===== src/rtl/peak_pkg.sv =====
// Shared types and helpers for the multi-channel frame peak tracker.
// Helpers take operands pre-extended to PK_W bits so that one definition serves any lane width.
package peak_pkg;

    localparam int unsigned PK_W = 64;

    typedef enum logic [1:0] {
        PK_ABS = 2'b00,
        PK_MAX = 2'b01,
        PK_MIN = 2'b10
    } pk_mode_e;

    typedef enum logic {
        IDLE = 1'b0,
        RUN  = 1'b1
    } pk_state_e;

    // The unused encoding 2'b11 behaves as abs.
    function automatic pk_mode_e decode_mode(input logic [1:0] raw);
        return (raw == 2'b11) ? PK_ABS : pk_mode_e'(raw);
    endfunction

    // x is sign-extended from the lane width; the most negative lane value maps to 2^(WIDTH-1),
    // which still fits the lane width when read as unsigned.
    function automatic logic [PK_W-1:0] abs_sat(input logic [PK_W-1:0] x);
        return x[PK_W-1] ? (~x + PK_W'(1)) : x;
    endfunction

    // Operands are zero-extended in abs mode and sign-extended otherwise.
    function automatic logic pk_update(input pk_mode_e mode, input logic tie_last,
                                       input logic [PK_W-1:0] v, input logic [PK_W-1:0] p);
        logic beats;
        case (mode)
            PK_MAX:  beats = $signed(v) > $signed(p);
            PK_MIN:  beats = $signed(v) < $signed(p);
            default: beats = v > p;
        endcase
        return beats || (tie_last && (v == p));
    endfunction

endpackage


===== src/rtl/peak_lane.sv =====
// One sample lane: value selection, compare against the running peak, and peak/index registers.
module peak_lane
    import peak_pkg::*;
#(
    parameter int unsigned WIDTH    = 16,
    parameter int unsigned LW       = 10,
    parameter bit          TIE_LAST = 1'b1
) (
    input  logic             clk,
    input  logic             rst,
    input  logic             en,
    input  logic             first,
    input  pk_mode_e         mode,
    input  logic [WIDTH-1:0] x,
    input  logic [LW-1:0]    idx,
    output logic [WIDTH-1:0] peak_nxt,
    output logic [LW-1:0]    idx_nxt
);

    logic [WIDTH-1:0] peak_q;
    logic [LW-1:0]    idx_q;
    logic [WIDTH-1:0] v;
    logic [PK_W-1:0]  x_sext;
    logic [PK_W-1:0]  x_abs;
    logic [PK_W-1:0]  v_ext;
    logic [PK_W-1:0]  p_ext;
    logic             upd;

    always_comb begin
        x_sext = {{(PK_W-WIDTH){x[WIDTH-1]}}, x};
        x_abs  = abs_sat(x_sext);
        if (mode == PK_ABS) begin
            v     = x_abs[WIDTH-1:0];
            v_ext = x_abs;
            p_ext = {{(PK_W-WIDTH){1'b0}}, peak_q};
        end else begin
            v     = x;
            v_ext = x_sext;
            p_ext = {{(PK_W-WIDTH){peak_q[WIDTH-1]}}, peak_q};
        end
        // Index 0 always loads so a stale peak from an earlier frame never competes.
        upd      = en && (first || pk_update(mode, TIE_LAST, v_ext, p_ext));
        peak_nxt = upd ? v : peak_q;
        idx_nxt  = upd ? idx : idx_q;
    end

    always_ff @(posedge clk or posedge rst) begin
        if (rst) begin
            peak_q <= '0;
            idx_q  <= '0;
        end else begin
            peak_q <= peak_nxt;
            idx_q  <= idx_nxt;
        end
    end

endmodule


===== src/rtl/peak_track_mc.sv =====
// Multi-channel frame peak tracker: frame FSM, sample counter and result handshake registers.
// Per-lane compare and peak storage lives in peak_lane.
module peak_track_mc
    import peak_pkg::*;
#(
    parameter int unsigned WIDTH    = 16,
    parameter int unsigned NUM_CH   = 4,
    parameter int unsigned MAX_LEN  = 1024,
    parameter bit          TIE_LAST = 1'b1,
    localparam int unsigned LW      = $clog2(MAX_LEN)
) (
    input  logic                    clk,
    input  logic                    rst,
    input  logic                    start,
    input  logic [LW:0]             frame_len,
    input  logic [1:0]              mode,
    input  logic                    in_valid,
    input  logic [NUM_CH*WIDTH-1:0] sample_in,
    output logic                    busy,
    output logic                    out_valid,
    input  logic                    out_ready,
    output logic [NUM_CH*WIDTH-1:0] peak_out,
    output logic [NUM_CH*LW-1:0]    peak_idx,
    output logic                    overrun
);

    localparam logic [LW:0] LEN_MAX = (LW+1)'(MAX_LEN);

    pk_state_e    state_q;
    logic [LW:0]  len_q;
    pk_mode_e     mode_q;
    logic [LW-1:0] count_q;

    pk_mode_e     start_mode;
    pk_mode_e     cur_mode;
    logic [LW:0]  start_len;
    logic [LW:0]  cur_len;
    logic [LW-1:0] cur_idx;
    logic         samp_en;
    logic         first;
    logic         last;

    logic [NUM_CH*WIDTH-1:0] peak_nxt;
    logic [NUM_CH*LW-1:0]    idx_nxt;

    // A start-cycle sample already belongs to the new frame, so bypass the latched settings.
    always_comb begin
        start_mode = decode_mode(mode);
        start_len  = (frame_len == '0 || frame_len > LEN_MAX) ? LEN_MAX : frame_len;
        cur_mode   = start ? start_mode : mode_q;
        cur_len    = start ? start_len : len_q;
        cur_idx    = start ? '0 : count_q;
        samp_en    = in_valid && (start || state_q == RUN);
        first      = (cur_idx == '0);
        last       = samp_en && ({1'b0, cur_idx} == cur_len - (LW+1)'(1));
    end

    for (genvar k = 0; k < NUM_CH; k++) begin : g_lane
        peak_lane #(
            .WIDTH    (WIDTH),
            .LW       (LW),
            .TIE_LAST (TIE_LAST)
        ) u_lane (
            .clk      (clk),
            .rst      (rst),
            .en       (samp_en),
            .first    (first),
            .mode     (cur_mode),
            .x        (sample_in[k*WIDTH +: WIDTH]),
            .idx      (cur_idx),
            .peak_nxt (peak_nxt[k*WIDTH +: WIDTH]),
            .idx_nxt  (idx_nxt[k*LW +: LW])
        );
    end

    assign busy = (state_q == RUN);

    always_ff @(posedge clk or posedge rst) begin
        if (rst) begin
            state_q   <= IDLE;
            len_q     <= '0;
            mode_q    <= PK_ABS;
            count_q   <= '0;
            out_valid <= 1'b0;
            peak_out  <= '0;
            peak_idx  <= '0;
            overrun   <= 1'b0;
        end else begin
            if (start) begin
                state_q <= RUN;
                len_q   <= start_len;
                mode_q  <= start_mode;
                count_q <= '0;
            end
            if (samp_en) begin
                if (last) begin
                    state_q <= IDLE;
                    count_q <= '0;
                end else begin
                    count_q <= cur_idx + LW'(1);
                end
            end

            if (out_valid && out_ready) begin
                out_valid <= 1'b0;
            end
            // A pending unaccepted result wins; the newer one is dropped and flagged.
            if (last) begin
                if (out_valid && !out_ready) begin
                    overrun <= 1'b1;
                end else begin
                    out_valid <= 1'b1;
                    peak_out  <= peak_nxt;
                    peak_idx  <= idx_nxt;
                end
            end
        end
    end

endmodule


===== config.mk =====
export PLATFORM = asap7
export DESIGN_NAME = peak_track_mc
export DESIGN_NICKNAME = d
export VERILOG_FILES = /design/src/rtl/peak_pkg.sv /design/src/rtl/peak_lane.sv /design/src/rtl/peak_track_mc.sv
export SDC_FILE = /design/constraint.sdc
export NUM_CORES = 1
export LEC_CHECK = 0
export BUFFER_PORTS_ARGS = -buffer_cell BUFx3_ASAP7_75t_R
export CAP_MARGIN = 40
export CORE_ASPECT_RATIO = 0.75
export CORE_MARGIN = 1
export CORE_UTILIZATION = 35
export CORNER = WC
export CTS_CLUSTER_SIZE = 40
export DETAILED_ROUTE_END_ITERATION = 10
export GPL_TIMING_DRIVEN = 0
export PLACE_DENSITY = 0.56
export SYNTH_ARGS = -nofsm -noshare
export SYNTH_HDL_FRONTEND = slang
export SYNTH_SLANG_ARGS = --single-unit

===== constraint.sdc =====
# times in ps, capacitances in fF
create_clock -name clk -period 1610 [get_ports clk]
set_clock_uncertainty 20 [all_clocks]
set_input_delay 241.5 -clock clk [delete_from_list [all_inputs] [get_ports clk]]
set_output_delay 241.5 -clock clk [all_outputs]
set_load 5 [all_outputs]

==> metrics.txt, run 1 <==
share of power burned in registers a little under a third; Slew Limit Headroom a little over a third; Setup crit start kind input port; clk buf depth 3; worst skew pair latency 124 ps; layout cell share with drive strength beyond 1 37.2%; Hold Path Class reg -> reg; Avg Vias per Cell 8.02; Combinational Power Share 46.2%; largest net degree at the start of global routing 38; CP Capture Type register; worst slew pin tran 204 ps; fmax 967 MHz; yosys warns 1; vias 19814; Avg WL per Cell between 2 and 3 um; Net Switching 195 uW; clock slew at reported path FFs approximately 23 ps; Power Total around 500 uW; Reg2Reg Depth 16; Detailed Route Iter0 Violations 500; CTS tree built; status finished, final reports clean; Max-Cap Viols 0; fraction of registers with async set/reset 100%; First-pass DRT Iterations 7; most frequent cells in the layout DFFASRHQNx1, TIEHIx1, INVx1; Leak Pwr 3.18 uW; IO Pins between 150 and 200; Period minus WS final slightly above 1000 ps; Post-CTS Setup Bufs 0; hold depth 1; Die Wd 32.8 um; detailed-placement wirelength estimate 5.54 mm; area grow syn2layout 16.2%; cell taking the most area after synthesis DFFASRHQNx1; DP Worst Slack 468 ps; # rows 85; TNS Setup 0 ps; pwr/cell area 1730 nW/um^2; ANT cells 0; Critical Path AT 1102 ps; CTS H-tree lvls 1; distinct cell type count after synthesis 50; Total Wirelength 7.09 mm; CTS root buffer BUFx8; RSZ-0062 raised after global routing false; Worst Path Required 1677 ps; number of CTS-inserted buffers 16; crit path max fanout 10; DRC violations left 0; Syn Inst Count 1818; CTS resizes 0; DP Cell Count 2443; placer congestion estimate 0.588; Synth Cell Area 249 sq um; kind of critical path in -> reg; CTS Hold Buffers Added 0; PortBufs 172; Peak VDD IR 0.000650 V; clock network fraction of total power 22.5%; Mapped Avg Cell Area 0.137 sq um; CORE AREA 706 sq um; Sw Ratio 39.0%; first-pass GRT wire length 10.4 mm; Int Pwr 302 uW; Setup Viol. Count Final 0; Filler Cells Inserted 3555; Hold Fails Final Rpt 0; post-synth top area share 35.6%; full die area 824 sq um; Seq cells post-synth 234; vias in the first global route between 15000 and 20000; final worst-path cycle share 64.2%; Top FF cell, synth DFFASRHQNx1; Synth area leaders DFFASRHQNx1, XNOR2x2, INVx1; Seq/Total Area, Yosys 35.6%; Antenna Nets Post-Route 0; grt total ovfl 0; clock sink count 234; Layout Nets 2330; Final Max Tran Viols 0; worst setup slack after layout 576 ps; Overall Global Routing Usage between 10% and 20%; die height approximately 25 um; Non-Filler Instances 2471; Initial Utilization between 30% and 40%
## worst paths after layout
kind / startpoint / slack [ps] / end
setup / recovery: start / 576 / peak_idx[5]$_DFFE_PP0P_
hold / removal: g_lane[3].u_lane.idx_q[9]$_DFF_PP0_ / 61 / g_lane[3].u_lane.idx_q[9]$_DFF_PP0_
setup reg to reg: mode_q[0]$_DFF_PP0_ / 607 / peak_idx[5]$_DFFE_PP0P_
hold reg to reg: g_lane[3].u_lane.idx_q[9]$_DFF_PP0_ / 61 / g_lane[3].u_lane.idx_q[9]$_DFF_PP0_
max in group asynchronous: rst / 1228 / peak_out[22]$_DFFE_PP0P_
min in group asynchronous: rst / 123 / peak_idx[25]$_DFFE_PP0P_
## metrics by stage
step                cell area (sq um)  hold WS [ps]  util [%]
floorplan                         259          57.5         -
CTS                               290          61.1      41.0
global route                      290          64.3      41.0
detailed placement                283          61.3      40.0
global placement                  281          60.2      39.7
finish                            290          60.9      41.0
## power by group through the flow
stage / combinational (uW) / clock [uW] / sequential (uW)
floorplan: 187 / 0 / 155
global placement: 228 / 0 / 160
detailed placement: 230 / 0 / 158
CTS: 231 / 114 / 156
global route: 242 / 119 / 158
finish: 231 / 113 / 156
## worst max-delay path: stages
cell     delay (ps)
BUFx6f           28
INVx3            28
OA31x2           71
BUFx3            59
BUFx3            60
AND4x1           71
NAND2x1          19
AO221x1          47
AO222x2          64
AO32x1           57
AO221x1          58
AO21x1           47
NAND3x1          67
BUFx3            78
AO22x2           58
OA21x2           35
## registers in the layout (all words and copies together), names as in the netlist
name,count
busy,1
count_q,10
g_lane.u_lane.idx_q,40
g_lane.u_lane.peak_q,64
len_q,11
mode_q,2
out_valid,1
overrun,1
peak_idx,40
peak_out,64
## layer usage
metal	vias to the layer above	track usage, %	wire length (um)
M1	6954	-	-
M2	11329	26.8	3040
M3	1365	18.1	3130
M4	164	2.73	744
M5	2	1.60	178
M6	0	0	0
M7	-	0	0
## area by class of cell
type                       count  area (sq um)  area share, %
buffer                       149          12.9           4.46
clock buffer                  22          5.82           2.01
timing repair buffer         179          17.2           5.95
inverter                     224          9.90           3.42
tie                          234          10.2           3.54
multi-input combinational   1210           138           47.6
sequential                   234          88.7           30.6
tap                          213          6.21           2.15
clock inverter                 6         0.787          0.272
## cell usage after synthesis (29+ instances only)
| cell | n |
|---|---|
| OAI21x1 | 42 |
| OR3x1 | 68 |
| XOR2x2 | 34 |
| OA21x2 | 71 |
| BUFx3 | 29 |
| BUFx2 | 99 |
| AOI22x1 | 48 |
| NOR2x1 | 73 |
| OR4x1 | 32 |
| NAND2x1 | 61 |
| AO21x1 | 108 |
| INVx1 | 221 |
| XNOR2x2 | 86 |
| AND3x1 | 62 |
| OR5x1 | 29 |
| DFFASRHQNx1 | 234 |
| AND4x1 | 54 |
| OR2x2 | 56 |
| AND2x2 | 108 |
| OA211x2 | 42 |
## cell families (layout without fill, tap and decap cells)
family,after synthesis,after routing,share of synthesized area (%)
simple gates,581,581,22.1
fa+ha+maj,12,12,0.632
xor+xnor,126,126,8.14
buf+inv,373,580,9.13
other cells,1,234,0.0176
compound gates,491,491,24.4
flops,234,234,35.6
(Power assumes the default switching activity.)
==> run 2: changes to the inputs <==
Settings changed: PLACE_DENSITY 0.56 to 0.58.
Clock period 1610 ps to 830 ps, I/O delays scaled along.
==> run 2 against run 1 <==
Net effect:
- the flow now finishes with violations (setup timing)
- total power up 110%
- flip-flop and latch count unchanged
- critical path depth up 3
- critical endpoint is now peak_out[33]$_DFFE_PP0P_
- largest power group unchanged
- register-to-register slack worse by 670 ps
==> metrics.txt, run 2 (synthesized netlist as in run 1, its figures left out) <==
Max-Cap Viols 0 (unchanged); area grow syn2layout 22.5%; Period minus WS final 896 ps; first-pass GRT wire length 10.6 mm (+2.3%); PortBufs 172 (unchanged); pwr/cell area 3400 nW/um^2 (+97%); Placed Area 287 sq um (+1.4%); RSZ-0062 raised after global routing true; Register Area 88.7 sq um (unchanged); most used cell, CP BUFx12f; Overall Global Routing Usage 10.3% (+0.25 points); Non-Filler Instances 2559 (+3.6%); Setup crit start kind register; CTS H-tree lvls 1 (unchanged); largest net degree at the start of global routing 49 (+29%); Setup Viol. Count Final 204 (+204); Avg Vias per Cell 7.90 (-1.5%); Power Total 1040 uW (+110%); final non-filler cell area 305 sq um (+5.5%); IO Pins 189 (unchanged); DP Cell Count 2441 (-0.082%); Total Wirelength 7.32 mm (+3.2%); Top Registers g_lane.u_lane.peak_q x64, peak_out x64; status finished, violations left; full die area 824 sq um (unchanged); Die Wd 32.8 um (unchanged); detailed-placement wirelength estimate 5.51 mm (-0.56%); crit path max fanout 6 (-4); worst setup slack after layout -66.3 ps (-642 ps); placer congestion estimate 0.603 (+2.7%); ANT cells 0 (unchanged); clk buf depth 3 (unchanged); CP Capture Type register; Hold Path Class in -> reg; worst skew pair latency 128 ps (+3 ps); # rows 85 (unchanged); crit path cell chain OR2x2 -> OA31x2 -> INVx3 -> BUFx12f -> BUFx12f -> BUFx6f -> OR5x1 -> OA21x2 -> AND4x2 -> AND4x1 -> AOI221x1 -> AO32x1 -> AND5x2 -> BUFx3 -> AO211x2 -> BUFx6f -> BUFx12f -> AOI22x1 -> AO21x2; Avg WL per Cell 2.86 um (-0.31%); most frequent cells in the layout DFFASRHQNx1, TIEHIx1, BUFx3; Detailed Route Iter0 Violations 477 (-4.6%); Peak VDD IR 0.00173 V (+170%); die height 25.1 um (unchanged); Antenna Nets Post-Route 0 (unchanged); clock sink count 234 (unchanged); Hold Fails Final Rpt 0 (unchanged); Layout Nets 2418 (+3.8%); Worst path max stage delay 97 ps (+18 ps); DP Worst Slack -160 ps (-629 ps); CTS tree built; First-pass DRT Iterations 4 (-3); CORE AREA 706 sq um (unchanged); worst slew pin tran 188 ps (-16.5 ps); CP Buf/Inv Count 7 (+2); top cell family by delay on the critical path compound AO/OA/AOI/OAI gates; final worst-path cycle share 108%; CTS root buffer BUFx8; Final Max Tran Viols 0 (unchanged); Critical-path top delay cell DFFASRHQNx1; area of the multi-input gates 139 sq um (+1.2%); Filler Cells Inserted 3563 (+0.23%); kind of critical path reg -> reg; grt total ovfl 0 (unchanged); Worst Path Required 905 ps (-772 ps); DRC violations left 0 (unchanged); fmax around 1100 MHz; failing checks setup timing; number of CTS-inserted buffers 17 (+1); clock slew at reported path FFs 23 ps (about the same); vias in the first global route 17598 (+3.0%); Critical Path AT 971 ps (-130 ps); vias 20219 (+2.0%); layout cell share with drive strength beyond 1 40.8% (+3.5 points); Leak Pwr 3.56 uW (+12%); Initial Utilization 35.3% (unchanged); Slew Limit Headroom 41.3% (+5.1 points)
==> run 2: changes by cell type in the layout (fill, tap and decap cells not counted), moves of 5 or more <==
cell	change
BUFx3	+28
AO22x2	+11
BUFx16f	-5
BUFx12f	+21
BUFx2	-5
AO22x1	-11
BUFx6f	+42
AND4x2	+6
AND4x1	-6
==> run 2: per-stage QoR <==
step / hold slack, ps / setup TNS, ps / util (%)
after floorplan: 57.4 / -3301 / -
after global placement: 60.3 / -44183 / 40.3
after detailed placement: 61.1 / -24536 / 40.6
after CTS: 6.51 / -6857 / 42.9
after global routing: 4.34 / -11723 / 43.2
final: 11.7 / -8393 / 43.2
==> run 2: repair_timing <==
| action | in CTS | in global routing |
|---|---|---|
| pin swaps | 82 | 48 |
| setup buffers | 67 | 18 |
| endpoints found under the setup margin | 208 | 208 |
| endpoints found under the hold margin | 14 | 0 |
| hold buffers | 1 | 0 |
| resized for setup | 111 | 39 |
| gates cloned | 19 | 2 |
==> run 2: layout make-up <==
class                   count  area share (%)
clock buffers              19            1.77
multi-input cells        1211            45.6
flip-flops and latches    234            29.0
plain buffers             134            5.16
inverters                 224            3.27
repair buffers            280            9.27
tie cells                 234            3.35
clock inverters            10           0.492
well taps                 213            2.03
==> run 2: layer usage <==
metal | GRT usage, % | vias up | wire length [um]
M5 | 2.05 | 6 | 226
M1 | - | 7131 | -
M4 | 3.31 | 197 | 903
M3 | 18.3 | 1439 | 3200
M6 | 0.182 | 0 | 15
M2 | 26.8 | 11446 | 2980
M7 | 0 | - | 0
==> run 2: power by group <==
part           total [uW]  switching [uW]  internal [uW]  leakage, uW
Clock                 222             108            114        0.136
Combinational         513             248            262         2.92
Sequential            303            45.7            257        0.502
Total                1040             402            633         3.56
==> run 2: final timing paths <==
path	startpoint	to	slack, ps	depth (start not counted)
min in group asynchronous	rst	peak_idx[14]$_DFFE_PP0P_	12	3
max in group asynchronous	rst	peak_out[9]$_DFFE_PP0P_	535	6
worst max-delay path	mode_q[1]$_DFF_PP0_	peak_out[33]$_DFFE_PP0P_	-66	19
worst min-delay path	frame_len[6]	len_q[6]$_DFF_PP0_	12	2
worst min register to register	g_lane[3].u_lane.idx_q[2]$_DFF_PP0_	g_lane[3].u_lane.idx_q[2]$_DFF_PP0_	60	1
worst max register to register	mode_q[1]$_DFF_PP0_	peak_out[33]$_DFFE_PP0P_	-66	19
==> run 3: changes to the inputs <==
Settings changed: PLACE_DENSITY 0.58 to 0.56, SYNTH_HIERARCHICAL from default to 1, SYNTH_MINIMUM_KEEP_SIZE from default to 0.
Clock period 830 ps to 1052 ps, I/O delays scaled along.
==> run 3 against run 2 <==
Net effect:
- the run now ends clean
- largest cell class unchanged
- highest routed layer is now M5
- clock power decreased by 24%
- critical path depth increased by 3
- total power decreased by 19%
- count of clock-buffer cells in the layout increased by 4
==> metrics.txt, run 3 <==
status finished, final reports clean; Hold Path Sink len_q[0]$_DFF_PP0_; Worst Path Required 1116 ps (+211 ps); final worst-path cycle share between 90 and 100%; Sw Ratio 37.3% (-1.4 points); clock slew at reported path FFs 22 ps (about the same); most common cell in the synthesized netlist INVx1; Synth Cell Area 244 sq um (-2.1%); ANT cells 0 (unchanged); number of CTS-inserted buffers 16 (-1); RSZ-0062 raised after global routing false; PortBufs 164 (-4.7%); kind of critical path in -> reg; IO Pins 189 (unchanged); detailed-placement wirelength estimate 4.90 mm (-11%); CTS H-tree lvls 1 (unchanged); distinct cell type count after synthesis 47 (-6.0%); Reg2Reg Depth 18 (-1); wire length on M4 604 um (-33%); worst slew pin tran 218 ps (+30.3 ps); wire length on M2 2.80 mm (-5.9%); post-synth top area share 36.4% (+0.78 points); worst skew pair latency 125 ps (-3 ps); grt total ovfl 0 (unchanged); worst setup slack after layout 12.4 ps (+78.7 ps); Filler Cells Inserted 3591 (+0.79%); yosys warns 36 (+35); DP Worst Slack -242 ps (-81.6 ps); Detailed Route Iter0 Violations 433 (-9.2%); Mapped Avg Cell Area 0.132 sq um (-3.8%); CTS Hold Buffers Added 0 (-1); pwr/cell area 2920 nW/um^2 (-14%); Power Total 840 uW (-19%); crit path max fanout 11 (+5); Peak VDD IR 0.00106 V (-39%); Period minus WS final 1040 ps; Initial Utilization 35.4% (+0.092 points); CORE AREA 690 sq um (-2.4%); Setup Viol. Count Final 0 (-100%); DRC violations left 0 (unchanged); full die area 808 sq um (-2.0%); Seq/Total Area, Yosys 36.4% (+0.78 points); area grow syn2layout 18.0%; most common library cells after synthesis INVx1, DFFASRHQNx1, OA21x2; Total Wirelength 6.55 mm (-10%); vias in the first global route 17071 (-3.0%); Antenna Nets Post-Route 0 (unchanged); layout cell share with drive strength beyond 1 38.4% (-2.4 points); clock sink count 234 (unchanged); cell taking the most area after synthesis DFFASRHQNx1; Critical Path AT 1104 ps (+132 ps); hold path start frame_len[10]; Combinational Power Share 48.7% (-0.7 points); Avg WL per Cell 2.59 um (-9.4%); hold depth 2 (unchanged); Net Switching 313 uW (-22%); clk buf depth 3 (unchanged); placer congestion estimate 0.571 (-5.4%); share of power burned in registers 31.3% (+2.1 points); Int Pwr 523 uW (-17%); most frequent cells in the layout INVx1, DFFASRHQNx1, TIEHIx1; Die Wd 32.5 um (-1.0%); most common cell after layout, fill and taps aside INVx1; vias 19307 (-4.5%); Final Max Tran Viols 0 (unchanged); clock network fraction of total power 20.0% (-1.4 points); Slew Limit Headroom 31.9% (-9.5 points); Seq cells post-synth 234 (unchanged); Synth area leaders DFFASRHQNx1, OA21x2, AO21x1; fraction of registers with async set/reset 100% (unchanged); Hold Fails Final Rpt 0 (unchanged); Setup crit start kind input port; WL M3 2.97 mm (-7.3%); Top FF cell, synth DFFASRHQNx1; Syn Inst Count 1849 (+1.7%); fmax a little under 1000 MHz; die height 24.9 um (-0.99%); Leak Pwr 3.22 uW (-9.5%); Avg Vias per Cell 7.64 (-3.3%); R2R setup slack 59 ps (+125 ps); First-pass DRT Iterations 4 (unchanged); Max-Cap Viols 0 (unchanged); Hold Path Class in -> reg; Overall Global Routing Usage 9.48% (-0.79 points); first-pass GRT wire length 9.69 mm (-8.7%); # rows 84 (-1.2%); CTS root buffer BUFx8; CP Capture Type register; largest net degree at the start of global routing 36 (-27%); Layout Nets 2390 (-1.2%); RR Endpoint peak_idx[37]$_DFFE_PP0P_; RR Startpoint mode_q[0]$_DFF_PP0_; CTS tree built; Top Registers g_lane.u_lane/peak_q x64, peak_out x64
-- run 3: changes by cell type in the layout (fill, tap and decap cells not counted), moves of 23 or more --
cell	previous run	this run
OA21x2	71	211
INVx1	220	282
AND2x2	106	55
AO21x1	106	150
OR3x1	68	112
AOI22x1	48	5
OA211x2	42	74
BUFx3	229	199
AND4x1	48	21
AO22x2	27	0
OR2x2	54	31
-- run 3: how the worst max path moves through the flow --
stage / depth (start not counted) / to / startpoint / slack (ps)
2_1_floorplan: 21 / peak_idx[10]$_DFFE_PP0P_ / start / -73
3_5_place_dp: 22 / peak_idx[14]$_DFFE_PP0P_ / start / -242
3_3_place_gp: 21 / peak_out[5]$_DFFE_PP0P_ / start / -282
6_report: 22 / peak_idx[37]$_DFFE_PP0P_ / start / 12
4_1_cts: 21 / peak_idx[37]$_DFFE_PP0P_ / start / 4
5_1_grt: 22 / peak_out[63]$_DFFE_PP0P_ / start / 1
-- run 3: logic make-up after synthesis --
| group | Yosys count | synth area share [%] |
|---|---|---|
| AOI/OAI and AO/OA | 613 | 28.0 |
| and+or+nand+nor | 477 | 18.6 |
| buffers and inverters | 410 | 9.79 |
| DFF | 234 | 36.4 |
| xor gates and xnor gates | 98 | 6.47 |
| adders and majority gates | 12 | 0.646 |
| other | 5 | 0.0897 |
-- run 3: area by class of cell --
cell class	instances	area, sq um	area share (%)
sequential	234	88.7	30.8
inverter	288	12.7	4.42
tie	234	10.2	3.56
multi-input combinational	1201	132	45.7
clock buffer	23	5.86	2.04
clock inverter	4	0.379	0.132
timing repair buffer	214	20.5	7.13
buffer	119	11.6	4.03
tap	211	6.15	2.14
-- run 3: what timing repair did --
item                                   in CTS  in global routing
setup buffers                              31                  5
gates resized for setup                    16                  6
gates cloned                                4                  1
endpoints found under the hold margin       0                  0
pin swaps                                  14                  5
setup endpoints to repair                 208                 88
-- run 3: worst max-delay path: stages --
cell and delay [ps]:
BUFx3 30, INVx2 22, BUFx6f 38, OR3x1 50, OAI21x1 19, BUFx6f 36, BUFx6f 33, NOR2x2 28
BUFx6f 39, AND3x1 30, AO33x2 63, OR4x1 62, OR4x1 59, OR3x1 57, OA211x2 61, OA211x2 60
OR4x1 64, BUFx6f 36, NOR2x2 36, BUFx6f 43, OA21x2 35, OA21x2 32
-- run 3: metal layers --
metal / global-route usage (%) / up-vias / share of wire [%]
M2: 24.6 / 11032 / 43
M1: - / 7051 / -
M6: 0 / 0 / 0
M3: 17.8 / 1041 / 45
M4: 2.43 / 183 / 9.2
M7: 0 / - / 0
M5: 1.57 / 0 / 2.8
-- run 3: per-stage QoR --
stage / hold slack (ps) / cell area (sq um) / setup TNS (ps) / util [%] / cells
6_report: 41.6 / 288 / 0 / 41.8 / 2528
5_1_grt: 33.5 / 288 / 0 / 41.8 / 2528
4_1_cts: 34.8 / 287 / 0 / 41.7 / 2523
3_5_place_dp: 63.7 / 278 / -42837 / 40.3 / 2463
3_3_place_gp: 61.8 / 275 / -52098 / 39.9 / 2453
2_1_floorplan: 57.7 / 255 / -8981 / - / 2078
-- run 3: power groups by stage --
| stage | logic [uW] | registers [uW] | clock network [uW] |
|---|---|---|---|
| after CTS | 408 | 263 | 171 |
| after floorplan | 328 | 261 | 0 |
| final | 409 | 263 | 168 |
| after global routing | 428 | 266 | 178 |
| after global placement | 390 | 266 | 0 |
| after detailed placement | 395 | 266 | 0 |
